`config.mk`:
```
export PLATFORM = asap7
export DESIGN_NAME = layer_compositor
export DESIGN_NICKNAME = d
export VERILOG_FILES = /design/src/rtl/layer_compositor.sv
export SDC_FILE = /design/constraint.sdc
export NUM_CORES = 1
export LEC_CHECK = 0
export ABC_AREA = 1
export BUFFER_PORTS_ARGS = -buffer_cell BUFx2_ASAP7_75t_R
export CAP_MARGIN = 20
export CORE_ASPECT_RATIO = 0.6
export CORE_UTILIZATION = 29
export CORNER = BC
export CTS_BUF_LIST = BUFx8_ASAP7_75t_R
export DETAILED_ROUTE_END_ITERATION = 8
export GPL_ROUTABILITY_DRIVEN = 0
export PLACE_DENSITY = 0.54
export REMOVE_ABC_BUFFERS = 1
export SYNTH_ARGS = -nofsm -noshare
export SYNTH_HDL_FRONTEND = slang
export SYNTH_SLANG_ARGS = --single-unit
```
`constraint.sdc`:
```
# times in ps, capacitances in fF
create_clock -name pixel_clk -period 270 [get_ports pixel_clk]
set_input_delay 54 -clock pixel_clk [delete_from_list [all_inputs] [get_ports pixel_clk]]
set_output_delay 54 -clock pixel_clk [all_outputs]
set_load 2 [all_outputs]
```
`src/rtl/layer_compositor.sv`:
```
// Two-stage pixel compositor: priority-merges NUM_LAYERS flagged layers with override and
// background, and reports per-frame layer overlaps on collision_flags.
module layer_compositor #(
   parameter int          NUM_LAYERS = 8,
   parameter int          COLOR_W    = 8,
   parameter logic [23:0] BG_COLOR   = 24'h000000,
   localparam int         PIX_W      = 3 * COLOR_W,
   localparam int         IDX_W      = $clog2(NUM_LAYERS)
) (
   input  logic                        pixel_clk,
   input  logic                        rst_n,
   input  logic                        fsync,
   input  logic                        active_in,
   input  logic [NUM_LAYERS-1:0]       layer_active,
   input  logic [NUM_LAYERS*PIX_W-1:0] layer_pixel,
   input  logic [NUM_LAYERS-1:0]       layer_enable,
   input  logic                        override_en,
   input  logic [PIX_W-1:0]            override_pix,
   output logic [PIX_W-1:0]            pixel_out,
   output logic                        active_out,
   output logic                        fsync_out,
   output logic [IDX_W-1:0]            winner_idx,
   output logic                        winner_valid,
   output logic [NUM_LAYERS-1:0]       collision_flags
);

   localparam logic [PIX_W-1:0] BG_PIX = PIX_W'(BG_COLOR);

   logic [NUM_LAYERS-1:0] s1_m;
   logic [PIX_W-1:0]      s1_pix [NUM_LAYERS];
   logic                  s1_ovr_en;
   logic [PIX_W-1:0]      s1_ovr_pix;
   logic                  s1_active;
   logic                  s1_fsync;

   logic [NUM_LAYERS-1:0] acc;
   logic [NUM_LAYERS-1:0] contrib;

   logic                  win_found;
   logic [IDX_W-1:0]      win_idx;
   logic [PIX_W-1:0]      nxt_pix;
   logic                  nxt_valid;
   logic [IDX_W-1:0]      nxt_idx;

   // Stage 1: qualify layer flags and capture everything the output stage needs.
   // NOTE: the per-layer pixel array is a handful of pipeline flops, not a RAM, so it is reset
   // with the rest of the pipeline to guarantee clean outputs after rst_n.
   always_ff @(posedge pixel_clk or negedge rst_n) begin
      if (!rst_n) begin
         s1_m       <= '0;
         s1_ovr_en  <= 1'b0;
         s1_ovr_pix <= '0;
         s1_active  <= 1'b0;
         s1_fsync   <= 1'b0;
         for (int i = 0; i < NUM_LAYERS; i++) s1_pix[i] <= '0;
      end else begin
         // NOTE: non-blocking assignments keep every flop sampling pre-edge values.
         s1_m       <= layer_active & layer_enable & {NUM_LAYERS{active_in}};
         s1_ovr_en  <= override_en;
         s1_ovr_pix <= override_pix;
         s1_active  <= active_in;
         s1_fsync   <= fsync;
         for (int i = 0; i < NUM_LAYERS; i++) s1_pix[i] <= layer_pixel[i*PIX_W +: PIX_W];
      end
   end

   // Lowest set index wins; scanning downward lets the last hit be the highest priority.
   // NOTE: every always_comb output gets a default first so no path can infer a latch.
   always_comb begin
      win_found = 1'b0;
      win_idx   = '0;
      for (int i = NUM_LAYERS - 1; i >= 0; i--) begin
         if (s1_m[i]) begin
            win_found = 1'b1;
            win_idx   = IDX_W'(i);
         end
      end
   end

   always_comb begin
      nxt_pix   = '0;
      nxt_valid = 1'b0;
      nxt_idx   = '0;
      if (!s1_active) begin
         nxt_pix = '0;
      end else if (s1_ovr_en) begin
         nxt_pix = s1_ovr_pix;
      end else if (win_found) begin
         nxt_pix   = s1_pix[win_idx];
         nxt_valid = 1'b1;
         nxt_idx   = win_idx;
      end else begin
         nxt_pix = BG_PIX;
      end
   end

   always_ff @(posedge pixel_clk or negedge rst_n) begin
      if (!rst_n) begin
         pixel_out    <= '0;
         active_out   <= 1'b0;
         fsync_out    <= 1'b0;
         winner_idx   <= '0;
         winner_valid <= 1'b0;
      end else begin
         pixel_out    <= nxt_pix;
         active_out   <= s1_active;
         fsync_out    <= s1_fsync;
         winner_idx   <= nxt_idx;
         winner_valid <= nxt_valid;
      end
   end

   // m & (m-1) is nonzero exactly when two or more layers overlap at this pixel.
   assign contrib = (|(s1_m & (s1_m - NUM_LAYERS'(1)))) ? s1_m : '0;

   always_ff @(posedge pixel_clk or negedge rst_n) begin
      if (!rst_n) begin
         acc             <= '0;
         collision_flags <= '0;
      end else if (s1_fsync) begin
         collision_flags <= acc | contrib;
         acc             <= '0;
      end else begin
         acc             <= acc | contrib;
      end
   end

endmodule
```
==> summary.txt, run 1 <==
Outcome
  – Run status: complete, no violations

Die
  – Row count: 64
  – Core Region: slightly above 500 sq um
  – Die height: around 20 um
  – Initial Util: 0.296
  – Num ports: 275
  – Die Area: between 600 and 700 sq um
  – Die W: around 31 um

Synthesis
  – Syn Area/Cell: 0.194 sq um
  – Top cells by area, synth: DFFASRHQNx1, AOI21x1, AO21x1
  – Top-area cell type share of the netlist area: 0.691
  – Synthesized area: roughly 150 sq um
  – Ys Warns: 1
  – Seq/Total Area, Yosys: 0.691
  – Post-synth cell types: 27
  – Register bit total from synthesis: ~270
  – Area leader, netlist: DFFASRHQNx1
  – Cells after Synth: 774

Global routing
  – Largest net degree at the start of global routing: 84
  – Vias in the first global route: ~11000
  – First-pass GRT wire length: 5990 um
  – GR Util All Layers: 0.0780
  – Grt total ovfl: 0

Layout
  – Final Util: 0.450
  – Layout area overhead: 51.9%
  – Antenna diodes: 0
  – Share of cells above drive strength 1: 0.470
  – FILL cells: around 2400
  – Final cell count without fillers: between 1500 and 2000
  – Post-layout nets: a little over 2000

Setup path
  – Worst setup EP type: flip-flop
  – Setup CP Type: reg -> reg
  – Critical Path Source Type: flip-flop
  – Crit-path max cell delay: between 50 and 60 ps
  – CP max stage cell: DFFASRHQNx1
  – CP bufs+invs: 2
  – Top delay family on crit path: compound AO/OA/AOI/OAI gates
  – Critical Path RT: between 300 and 400 ps
  – Data arrival, critical path: a little over 300 ps
  – Worst-path cell chain: AND2x4 -> NAND2x2 -> AOI21x1 -> INVx3 -> BUFx3 -> AO21x1 -> AO21x1 -> NAND2x1 -> OAI21x1 -> AOI21x1
  – Worst Path Max Fanout: 22

STA
  – Setup Skew: 4.50 ps
  – Relative slew slack: 0.542
  – RSZ-0062 raised after global routing: no
  – Slew @ Worst Pin: roughly 150 ps
  – Final Hold Violating Endpoints: 0
  – Fin crit share: 0.955
  – Max Transition Viols Final: 0
  – Fmax: 3880 MHz
  – # setup viols final: 0
  – Final worst path period need: between 200 and 300 ps

CTS
  – TritonCTS Sinks: 273
  – Clk buf depth: 3
  – Post-CTS setup buffers: 0
  – Root buf cell: BUFx8
  – Total clock buffers created by CTS: 29
  – Worst-Skew Late Latency: approximately 65 ps
  – H-tree levels: 1
  – Clock transition time at the flip-flop clock pins of the worst setup and hold paths: approximately 13 ps
  – CTS tree: done

Power and ir drop
  – Clock share of power: 0.384
  – Internal power: roughly 2300 uW
  – Tot Pwr: 3260 uW
  – Switching Power: roughly 940 uW
  – Sequential power share: 0.395
  – Combinational power share: 0.221
  – Sw Ratio: 0.288
  – Pwr/cell area: around 14000 mW/mm^2
  – VDD IR max: 4.47 mV
  – Static leakage: approximately 0.1 uW

Route
  – Final WL: 4020 um
  – M4 wire length: 392 um
  – Detailed-route via count: around 12000
  – Per-cell routed wire length: 2.03 um
  – DRC viols: 0
  – DR pass1 iterations: 4
  – 1st-iter DRT viols: 187
  – Routed M3 length: between 1500 and 2000 um
  – Via density per instance: 5.94
  – Post-route ant nets: 0
  – M2 Routed Length: about 1500 um

Min path
  – Hold Path Class: in -> reg

Placed design
  – Port Buf Inserts: approximately 270
  – Post-DP HPWL: roughly 2700 um
  – DP Cell Count: about 1500

Flow run
  – Max-cap viol count: 0
==> power groups by stage <==
stage	Combinational, uW	Clock, uW	Sequential [uW]
6_report	719	1250	1290
5_1_grt	761	1320	1290
4_1_cts	676	1270	1290
3_5_place_dp	580	0	1310
3_3_place_gp	578	0	1310
2_1_floorplan	388	0	1310
==> metal layers <==
| layer | global-route usage | up-vias | part of all wire |
|---|---|---|---|
| M1 | - | 4299 | - |
| M2 | 0.179 | 6496 | 0.38 |
| M3 | 0.153 | 712 | 0.47 |
| M4 | 0.0271 | 219 | 0.098 |
| M5 | 0.0235 | 0 | 0.057 |
| M6 | 0 | 0 | 0 |
| M7 | 0 | - | 0 |
==> final cells by class <==
cell class | instances | area, sq um | share of cell area
Clock buffer | 43 | 7.52 | 0.0331
Clock inverter | 9 | 0.408 | 0.00179
Inverter | 59 | 2.62 | 0.0115
Multi-Input combinational cell | 397 | 40.1 | 0.176
Sequential cell | 273 | 103 | 0.455
Tap cell | 161 | 4.69 | 0.0206
Tie cell | 273 | 11.9 | 0.0525
Timing Repair Buffer | 758 | 56.9 | 0.250
==> stage by stage <==
step | hold slack [ps] | setup TNS [ps] | instance area (sq um) | setup WS, ps
after CTS | -15.1 | 0 | 217 | 14.0
after floorplan | 37.1 | -6193 | 158 | -256
final | 9.96 | 0 | 228 | 12.1
after global routing | 4.58 | 0 | 228 | 2.08
after detailed placement | 45.3 | 0 | 186 | 15.8
after global placement | 45.1 | 0 | 186 | 18.4
==> state kept, by name (all words and copies together) (netlist names), 3 cells and up <==
signal,flops
s1_m,8
pixel_out,24
acc,8
s1_pix,192
s1_ovr_pix,24
collision_flags,8
winner_idx,3
==> worst reg2reg max path, stage delays in order, from the launching register on <==
cell,delay (ps)
DFFASRHQNx1,52
AND2x4,21
NAND2x2,11
AOI21x1,21
INVx3,28
BUFx3,41
AO21x1,26
AO21x1,17
NAND2x1,9
OAI21x1,9
AOI21x1,10
==> path summary, 6_finish.rpt <==
check	start	slack [ps]	end	cells after the start
worst max register to register	s1_m[1]	12	pixel_out[23]	10
worst min register to register	s1_ovr_pix[22]	42	pixel_out[22]	2
worst max-delay path	s1_m[1]	12	pixel_out[23]	10
min in group asynchronous	rst_n	14	s1_pix[71]	3
max in group asynchronous	rst_n	122	s1_pix[0]	5
worst min-delay path	layer_pixel[79]	10	s1_pix[103]	3
==> cells in the mapped netlist <==
cell         instances
DFFASRHQNx1        273
AO21x1             116
AOI21x1            101
NAND2x1             66
INVx1               57
OAI21x1             29
BUFx2               28
OR2x2               19
AOI22x1             17
AND2x2              12
BUFx3               11
NOR2x1              11
AND3x1               9
OA21x2               8
AND2x4               3
BUFx6f               2
NAND2x2              2
BUFx4                1
BUFx4f               1
BUFx5                1
INVx2                1
INVx3                1
MAJx2                1
NOR2x2               1
OA211x2              1
OR3x1                1
TIEHIx1              1
==> cell families after synthesis <==
kind of cell	after synthesis	share of synthesized area
simple gates	124	0.0747
buf+inv	103	0.0417
flops	273	0.691
fa+ha+maj	1	0.000876
other cells	1	0.000292
compound gates	272	0.192
==> cell usage in the layout, fill, tap and decap left out, types with 2 or more instances in the layout <==
cell	count
DFFASRHQNx1	273
AND2x2	12
NOR2x1	11
AOI22x1	17
OA21x2	8
OAI21x1	29
BUFx2	729
INVx2	2
NAND2x1	66
AOI21x1	101
BUFx8	43
NAND2x2	2
INVx1	65
TIEHIx1	273
BUFx24	2
AND2x4	3
BUFx3	18
OR2x2	19
AND3x1	9
BUFx6f	8
AO21x1	116
==> repair_timing <==
item	CTS	global route
hold endpoints to repair	235	83
hold buffers	304	152
gates resized for setup	0	0
Power figures use the tool's default switching activity.
==> run 2: changes to the inputs <==
--- a/config.mk
+++ b/config.mk
@@ -9,6 +9,7 @@
 export BUFFER_PORTS_ARGS = -buffer_cell BUFx2_ASAP7_75t_R
 export CAP_MARGIN = 20
 export CORE_ASPECT_RATIO = 0.6
+export CORE_MARGIN = 2.5
 export CORE_UTILIZATION = 29
 export CORNER = BC
 export CTS_BUF_LIST = BUFx8_ASAP7_75t_R
==> constraint.sdc (replaced) <==
# times in ps, capacitances in fF
create_clock -name pixel_clk -period 252 [get_ports pixel_clk]
set_input_delay 50.4 -clock pixel_clk [delete_from_list [all_inputs] [get_ports pixel_clk]]
set_output_delay 50.4 -clock pixel_clk [all_outputs]
set_load 2 [all_outputs]
==> run 2 against run 1 <==
  * Clock skew increased by 0.93 ps
  * Combinational power rose by 7.6%
  * Critical path depth is the same
  * Register-to-register slack gained 3 ps
  * Sequential share of layout area down 0.18 points
  * Fmax grew 8.8%
  * Clock power is 8% higher
  * Via count is essentially flat
  * Non-clock buffer count is 11 higher
  * Power is 7.6% higher
  * Die area is 26% higher
==> summary.txt, run 2 (synthesis results as in run 1) <==
Die
  – Num ports: 275 (unchanged)
  – Die W: 34.3 um (+9.6%)
  – Core Region: 506 sq um (unchanged)
  – Initial Util: 0.296 (unchanged)
  – Die height: 22.6 um (+15%)
  – Row count: 64 (unchanged)
  – Die Area: 776 sq um (+26%)

Outcome
  – Run status: complete, no violations

Power and ir drop
  – Tot Pwr: 3510 uW (+7.6%)
  – Pwr/cell area: 15300 mW/mm^2 (+7.2%)
  – Static leakage: 0.0992 uW (+0.64%)
  – VDD IR max: 4.29 mV (-4.0%)

Layout
  – Final Util: 0.452 (+0.00182)
  – Largest register FFs: 192 (unchanged)
  – Layout area overhead: 52.5%
  – Post-route cell area: 229 sq um (+0.40%)
  – Commonest cells after routing, fill and taps aside: BUFx2, DFFASRHQNx1, TIEHIx1, AO21x1, AOI21x1
  – Post-layout nets: 2040 (+0.59%)
  – Antenna diodes: 0 (unchanged)
  – Largest regs: s1_pix: 192 flops, pixel_out: 24 flops, s1_ovr_pix: 24 flops
  – Largest register by flop count: s1_pix
  – Share of cells above drive strength 1: 0.476 (+0.00654)
  – Most common cell after layout, fill and taps aside: BUFx2
  – Final cell count without fillers: 1988 (+0.76%)

Setup path
  – Critical Path RT: 301 ps (-17 ps)
  – Worst setup EP type: flip-flop
  – Data arrival, critical path: 286 ps (-20 ps)
  – Worst reg2reg endpoint: pixel_out[18]
  – Worst reg2reg path depth: 10 (unchanged)
  – Crit path from: s1_m[0]
  – Setup CP Type: reg -> reg
  – R2r setup slk: 15 ps (+3 ps)
  – Reg2reg start: s1_m[0]
  – Critical Path Source Type: flip-flop
  – Worst Path Max Fanout: 18 (-18%)

CTS
  – H-tree levels: 1 (unchanged)
  – Total clock buffers created by CTS: 30 (+3.4%)
  – Resize count post-CTS: 0 (unchanged)
  – Root buf cell: BUFx8
  – Clock transition time at the flip-flop clock pins of the worst setup and hold paths: 12 ps (about the same)
  – CTS Hold Bufs: 308 (+1.3%)
  – Clk buf depth: 3 (unchanged)
  – CTS tree: done
  – Post-CTS setup buffers: 0 (unchanged)
  – Worst-Skew Late Latency: 68 ps (+3 ps)
  – TritonCTS Sinks: 273 (unchanged)

Route
  – Via density per instance: 5.90 (-0.79%)
  – Final WL: 4370 um (+8.8%)
  – Routed M3 length: 1900 um (+0.69%)
  – M2 Routed Length: 1640 um (+8.8%)
  – Post-route ant nets: 0 (unchanged)
  – 1st-iter DRT viols: 265 (+42%)
  – DRC viols: 0 (unchanged)
  – DR pass1 iterations: 2 (-2)
  – Detailed-route via count: 11700 (-0.034%)
  – Per-cell routed wire length: 2.20 um (+8.0%)
  – M4 wire length: 510 um (+30%)

STA
  – Max Transition Viols Final: 0 (unchanged)
  – Final worst path period need: 237 ps (-20.9 ps)
  – # setup viols final: 0 (unchanged)
  – Slew @ Worst Pin: 131 ps (-15.4 ps)
  – Fin crit share: 0.940 (-0.0148)
  – Setup Skew: 5.43 ps (+0.928 ps)
  – Fmax: 4220 MHz (+8.8%)
  – Relative slew slack: 0.590 (+0.0482)
  – Hold WS: 1.02 ps (-8.94 ps)
  – Final Hold Violating Endpoints: 0 (unchanged)
  – RSZ-0062 raised after global routing: no

Min path
  – Hold Path Class: in -> async

Placed design
  – Port Buf Inserts: 274 (unchanged)
  – DP Cell Count: 1478 (+0.89%)
  – DP Area: 187 sq um (+0.48%)
  – Post-DP HPWL: 3140 um (+17%)

Global routing
  – Vias in the first global route: 10500 (-4.4%)
  – Grt total ovfl: 0 (unchanged)
  – First-pass GRT wire length: 6280 um (+4.8%)
  – Largest net degree at the start of global routing: 57 (-32%)
  – GR Util All Layers: 0.0651 (-0.0129)

Flow run
  – Max-cap viol count: 0 (unchanged)
==> run 2: cell count changes in the layout (fill, tap and decap cells not counted) <==
cell    previous run  this run
BUFx6f             8        16
BUFx3             18        25
INVx2              2         7
INVx1             65        61
INVx3              1         5
BUFx2            729       727
BUFx24             2         0
BUFx8             43        41
INVx5              0         1
==> run 2: routing by layer <==
metal	vias up	global-route usage
M4	218	0.0343
M6	0	0
M5	2	0.0271
M3	746	0.116
M7	-	0
M1	4326	-
M2	6430	0.145
==> run 2: area by class of cell <==
type	count	area (sq um)
clock buffer	41	7.17
clock inverter	15	0.919
fill	2474	277
inverter	59	2.62
multi-input combinational	397	40.1
sequential	273	103
tap	161	4.69
tie	273	11.9
timing repair buffer	769	57.6
==> run 2: worst max-delay path by stage <==
stage / endpoint / depth (start not counted)
after floorplan: pixel_out[0] / 9
after global placement: pixel_out[8] / 10
after detailed placement: pixel_out[5] / 10
after CTS: pixel_out[20] / 10
after global routing: pixel_out[18] / 10
final: pixel_out[18] / 10
==> run 2: through the flow <==
stage | setup slack (ps) | TNS, ps
after global placement | 21.8 | 0
after CTS | 19.3 | 0
after global routing | 6.85 | 0
final | 15.0 | 0
after floorplan | -274 | -6679
after detailed placement | 21.5 | 0
==> run 2: power breakdown <==
| part | leakage, uW | internal [uW] | switching, uW |
|---|---|---|---|
| clock | 0.00678 | 751 | 602 |
| sequential | 0.0319 | 1340 | 36.6 |
| combinational | 0.0605 | 369 | 404 |
==> run 2: critical path, stage by stage, from the launching register on <==
cell	delay, ps
DFFASRHQNx1	48
AND2x4	21
NAND2x2	12
AOI21x1	14
BUFx6f	18
BUFx3	23
AO21x1	25
AO21x1	17
NAND2x1	11
OAI21x1	8
AOI21x1	10
==> run 3: changes to the inputs <==
--- a/config.mk
+++ b/config.mk
@@ -10,12 +10,12 @@
 export CAP_MARGIN = 20
 export CORE_ASPECT_RATIO = 0.6
 export CORE_MARGIN = 2.5
-export CORE_UTILIZATION = 29
+export CORE_UTILIZATION = 30
 export CORNER = BC
 export CTS_BUF_LIST = BUFx8_ASAP7_75t_R
 export DETAILED_ROUTE_END_ITERATION = 8
 export GPL_ROUTABILITY_DRIVEN = 0
-export PLACE_DENSITY = 0.54
+export PLACE_DENSITY = 0.55
 export REMOVE_ABC_BUFFERS = 1
 export SYNTH_ARGS = -nofsm -noshare
 export SYNTH_HDL_FRONTEND = slang
==> run 3 against run 2 <==
  * Power down 2.0%
  * Sequential share of layout area is 0.10 points higher
  * Clock power fell by 5%
  * Global-route usage is 0.22 points higher
  * Critical path depth is the same
  * Non-clock buffer count increased by 1
  * Sequential power is essentially flat
  * First-iteration DRC count shrank 44%
  * Core utilization grew 1.4 points
  * Critical endpoint is now pixel_out[10]
  * Die area is 2.7% lower
  * Cell count down 0.25%
  * Worst setup slack got worse by 0.68 ps
==> summary.txt, run 3 (synthesis results as in run 1) <==
CTS
  – Post-CTS setup buffers: 0 (unchanged)
  – CTS tree: done
  – Resize count post-CTS: 0 (unchanged)
  – Total clock buffers created by CTS: 30 (unchanged)
  – H-tree levels: 1 (unchanged)
  – Clk buf depth: 3 (unchanged)
  – Worst-Skew Late Latency: 66 ps (-2 ps)
  – Root buf cell: BUFx8
  – TritonCTS Sinks: 273 (unchanged)
  – Clock transition time at the flip-flop clock pins of the worst setup and hold paths: 12 ps (about the same)

Setup path
  – Worst reg2reg path depth: 10 (unchanged)
  – Worst Path Max Fanout: 21 (+3)
  – Worst reg2reg endpoint: pixel_out[10]
  – R2r setup slk: 14 ps (about the same)
  – Critical Path Source Type: flip-flop
  – Reg2reg start: s1_m[0]
  – Critical Path RT: 304 ps (+2 ps)
  – Data arrival, critical path: 289 ps (+3 ps)
  – Worst setup EP type: flip-flop
  – Setup CP Type: reg -> reg

Route
  – Final WL: 4370 um (about the same)
  – DR pass1 iterations: 4 (+2)
  – 1st-iter DRT viols: 148 (-44%)
  – Per-cell routed wire length: 2.20 um (+0.16%)
  – Via density per instance: 5.90 (about the same)
  – Post-route ant nets: 0 (unchanged)
  – DRC viols: 0 (unchanged)
  – Detailed-route via count: 11700 (-0.19%)

Die
  – Core Region: 490 sq um (-3.2%)
  – Die W: 33.9 um (-1.4%)
  – Num ports: 275 (unchanged)
  – Die Area: 755 sq um (-2.7%)
  – Die height: 22.3 um (-1.3%)
  – Row count: 63 (-1.6%)
  – Initial Util: 0.306 (+0.00978)

STA
  – Setup TNS: 0 ps (unchanged)
  – Slew @ Worst Pin: 133 ps (+2.33 ps)
  – Final Hold Violating Endpoints: 0 (unchanged)
  – Relative slew slack: 0.583 (-0.00730)
  – Setup Skew: 5.10 ps (-0.323 ps)
  – Max Transition Viols Final: 0 (unchanged)
  – Fin crit share: 0.943 (+0.00269)
  – RSZ-0062 raised after global routing: no
  – Final worst path period need: 238 ps (+0.677 ps)
  – # setup viols final: 0 (unchanged)
  – Fmax: 4210 MHz (-0.29%)

Power and ir drop
  – Sequential power share: 0.402 (+0.008)
  – VDD IR max: 6.02 mV (+40%)
  – Clock share of power: 0.372 (-0.014)
  – Combinational power share: 0.226 (+0.005)
  – Pwr/cell area: 15100 mW/mm^2 (-1.8%)
  – Internal power: 2420 uW (-1.6%)
  – Static leakage: 0.0989 uW (-0.31%)
  – Sw Ratio: 0.295 (-0.00264)
  – Switching Power: 1010 uW (-2.9%)

Layout
  – Largest regs: s1_pix: 192 flops, pixel_out: 24 flops, s1_ovr_pix: 24 flops
  – Post-layout nets: 2041 (+0.049%)
  – Most common cell after layout, fill and taps aside: BUFx2
  – Commonest cells after routing, fill and taps aside: BUFx2, DFFASRHQNx1, TIEHIx1, AO21x1, AOI21x1
  – Final Util: 0.466 (+0.0139)
  – Largest register by flop count: s1_pix
  – Antenna diodes: 0 (unchanged)
  – Share of cells above drive strength 1: 0.471 (-0.00496)
  – Largest register FFs: 192 (unchanged)
  – Post-route cell area: 228 sq um (-0.23%)
  – Layout area overhead: 52.2%

Placed design
  – DP Area: 187 sq um (about the same)
  – Post-DP HPWL: 3120 um (-0.67%)
  – Port Buf Inserts: 274 (unchanged)

Global routing
  – GR Util All Layers: 0.0673 (+0.00220)
  – M4 GRT Util: 0.0352 (+0.000949)
  – Largest net degree at the start of global routing: 44 (-23%)
  – M3 usage: 0.124 (+0.00816)
  – Grt total ovfl: 0 (unchanged)
  – GR Util M2: 0.142 (-0.00216)
  – First-pass GRT wire length: 6370 um (+1.4%)
  – Busiest grt layer: M2
  – Vias in the first global route: 10900 (+4.0%)

Min path
  – Hold Path Class: in -> async

Outcome
  – Run status: complete, no violations

Flow run
  – Max-cap viol count: 0 (unchanged)
[run 3: cell types whose count changed in the layout (fill, tap and decap cells not counted)]
cell / previous run / this run
INVx1: 61 / 69
INVx3: 5 / 1
BUFx6f: 16 / 17
BUFx8: 41 / 39
INVx2: 7 / 2
[run 3: routing by layer]
layer / routed length (um) / up-vias
M5: 321 / 0
M2: 1520 / 6374
M4: 571 / 218
M6: 0 / 0
M7: 0 / -
M3: 1950 / 783
M1: - / 4325
[run 3: metrics by stage]
stage / hold WS (ps) / setup slack [ps] / cells / power (uW)
6_report: 4.13 / 14.4 / 1983 / 3440
5_1_grt: 0.895 / 8.35 / 1983 / 3560
4_1_cts: -19.7 / 18.4 / 1837 / 3410
3_5_place_dp: 42.7 / 22.0 / 1476 / 2030
3_3_place_gp: 42.7 / 22.4 / 1476 / 2030
2_1_floorplan: 33.5 / -274 / 1002 / 1820
[run 3: layout make-up]
type	count	area, sq um
Inverter	59	2.62
Tap cell	158	4.61
Sequential cell	273	103
Fill cell	2455	262
Tie cell	273	11.9
Multi-Input combinational cell	397	40.1
Timing Repair Buffer	770	57.8
Clock buffer	39	6.82
Clock inverter	14	0.685
[run 3: worst max-delay path by stage]
stage | startpoint | endpoint | slack (ps) | cells past startpoint
2_1_floorplan | s1_m[5] | pixel_out[0] | -274 | 9
3_3_place_gp | s1_m[0] | pixel_out[1] | 22 | 10
3_5_place_dp | s1_m[0] | pixel_out[1] | 22 | 10
4_1_cts | s1_m[4] | pixel_out[1] | 18 | 10
5_1_grt | s1_m[4] | pixel_out[12] | 8 | 10
6_report | s1_m[0] | pixel_out[10] | 14 | 10
[run 3: what timing repair did]
| action | CTS | global route |
|---|---|---|
| hold buffers | 308 | 146 |
| hold endpoints to repair | 261 | 107 |
| setup endpoints to repair | 0 | 0 |
[run 3: worst max-delay path: stages, from the launching register on]
cell and delay, ps:
DFFASRHQNx1 48, AND2x4 21, NAND2x2 12, AOI21x1 14, BUFx6f 20, BUFx6f 23, AO21x1 23, AO21x1 17
NAND2x1 11, OAI21x1 9, AOI21x1 10
[run 3: power groups by stage]
stage	sequential (uW)	clock [uW]	combinational (uW)
global placement	1410	0	622
finish	1380	1280	777
floorplan	1410	0	415
detailed placement	1410	0	624
global route	1380	1350	821
CTS	1380	1300	731
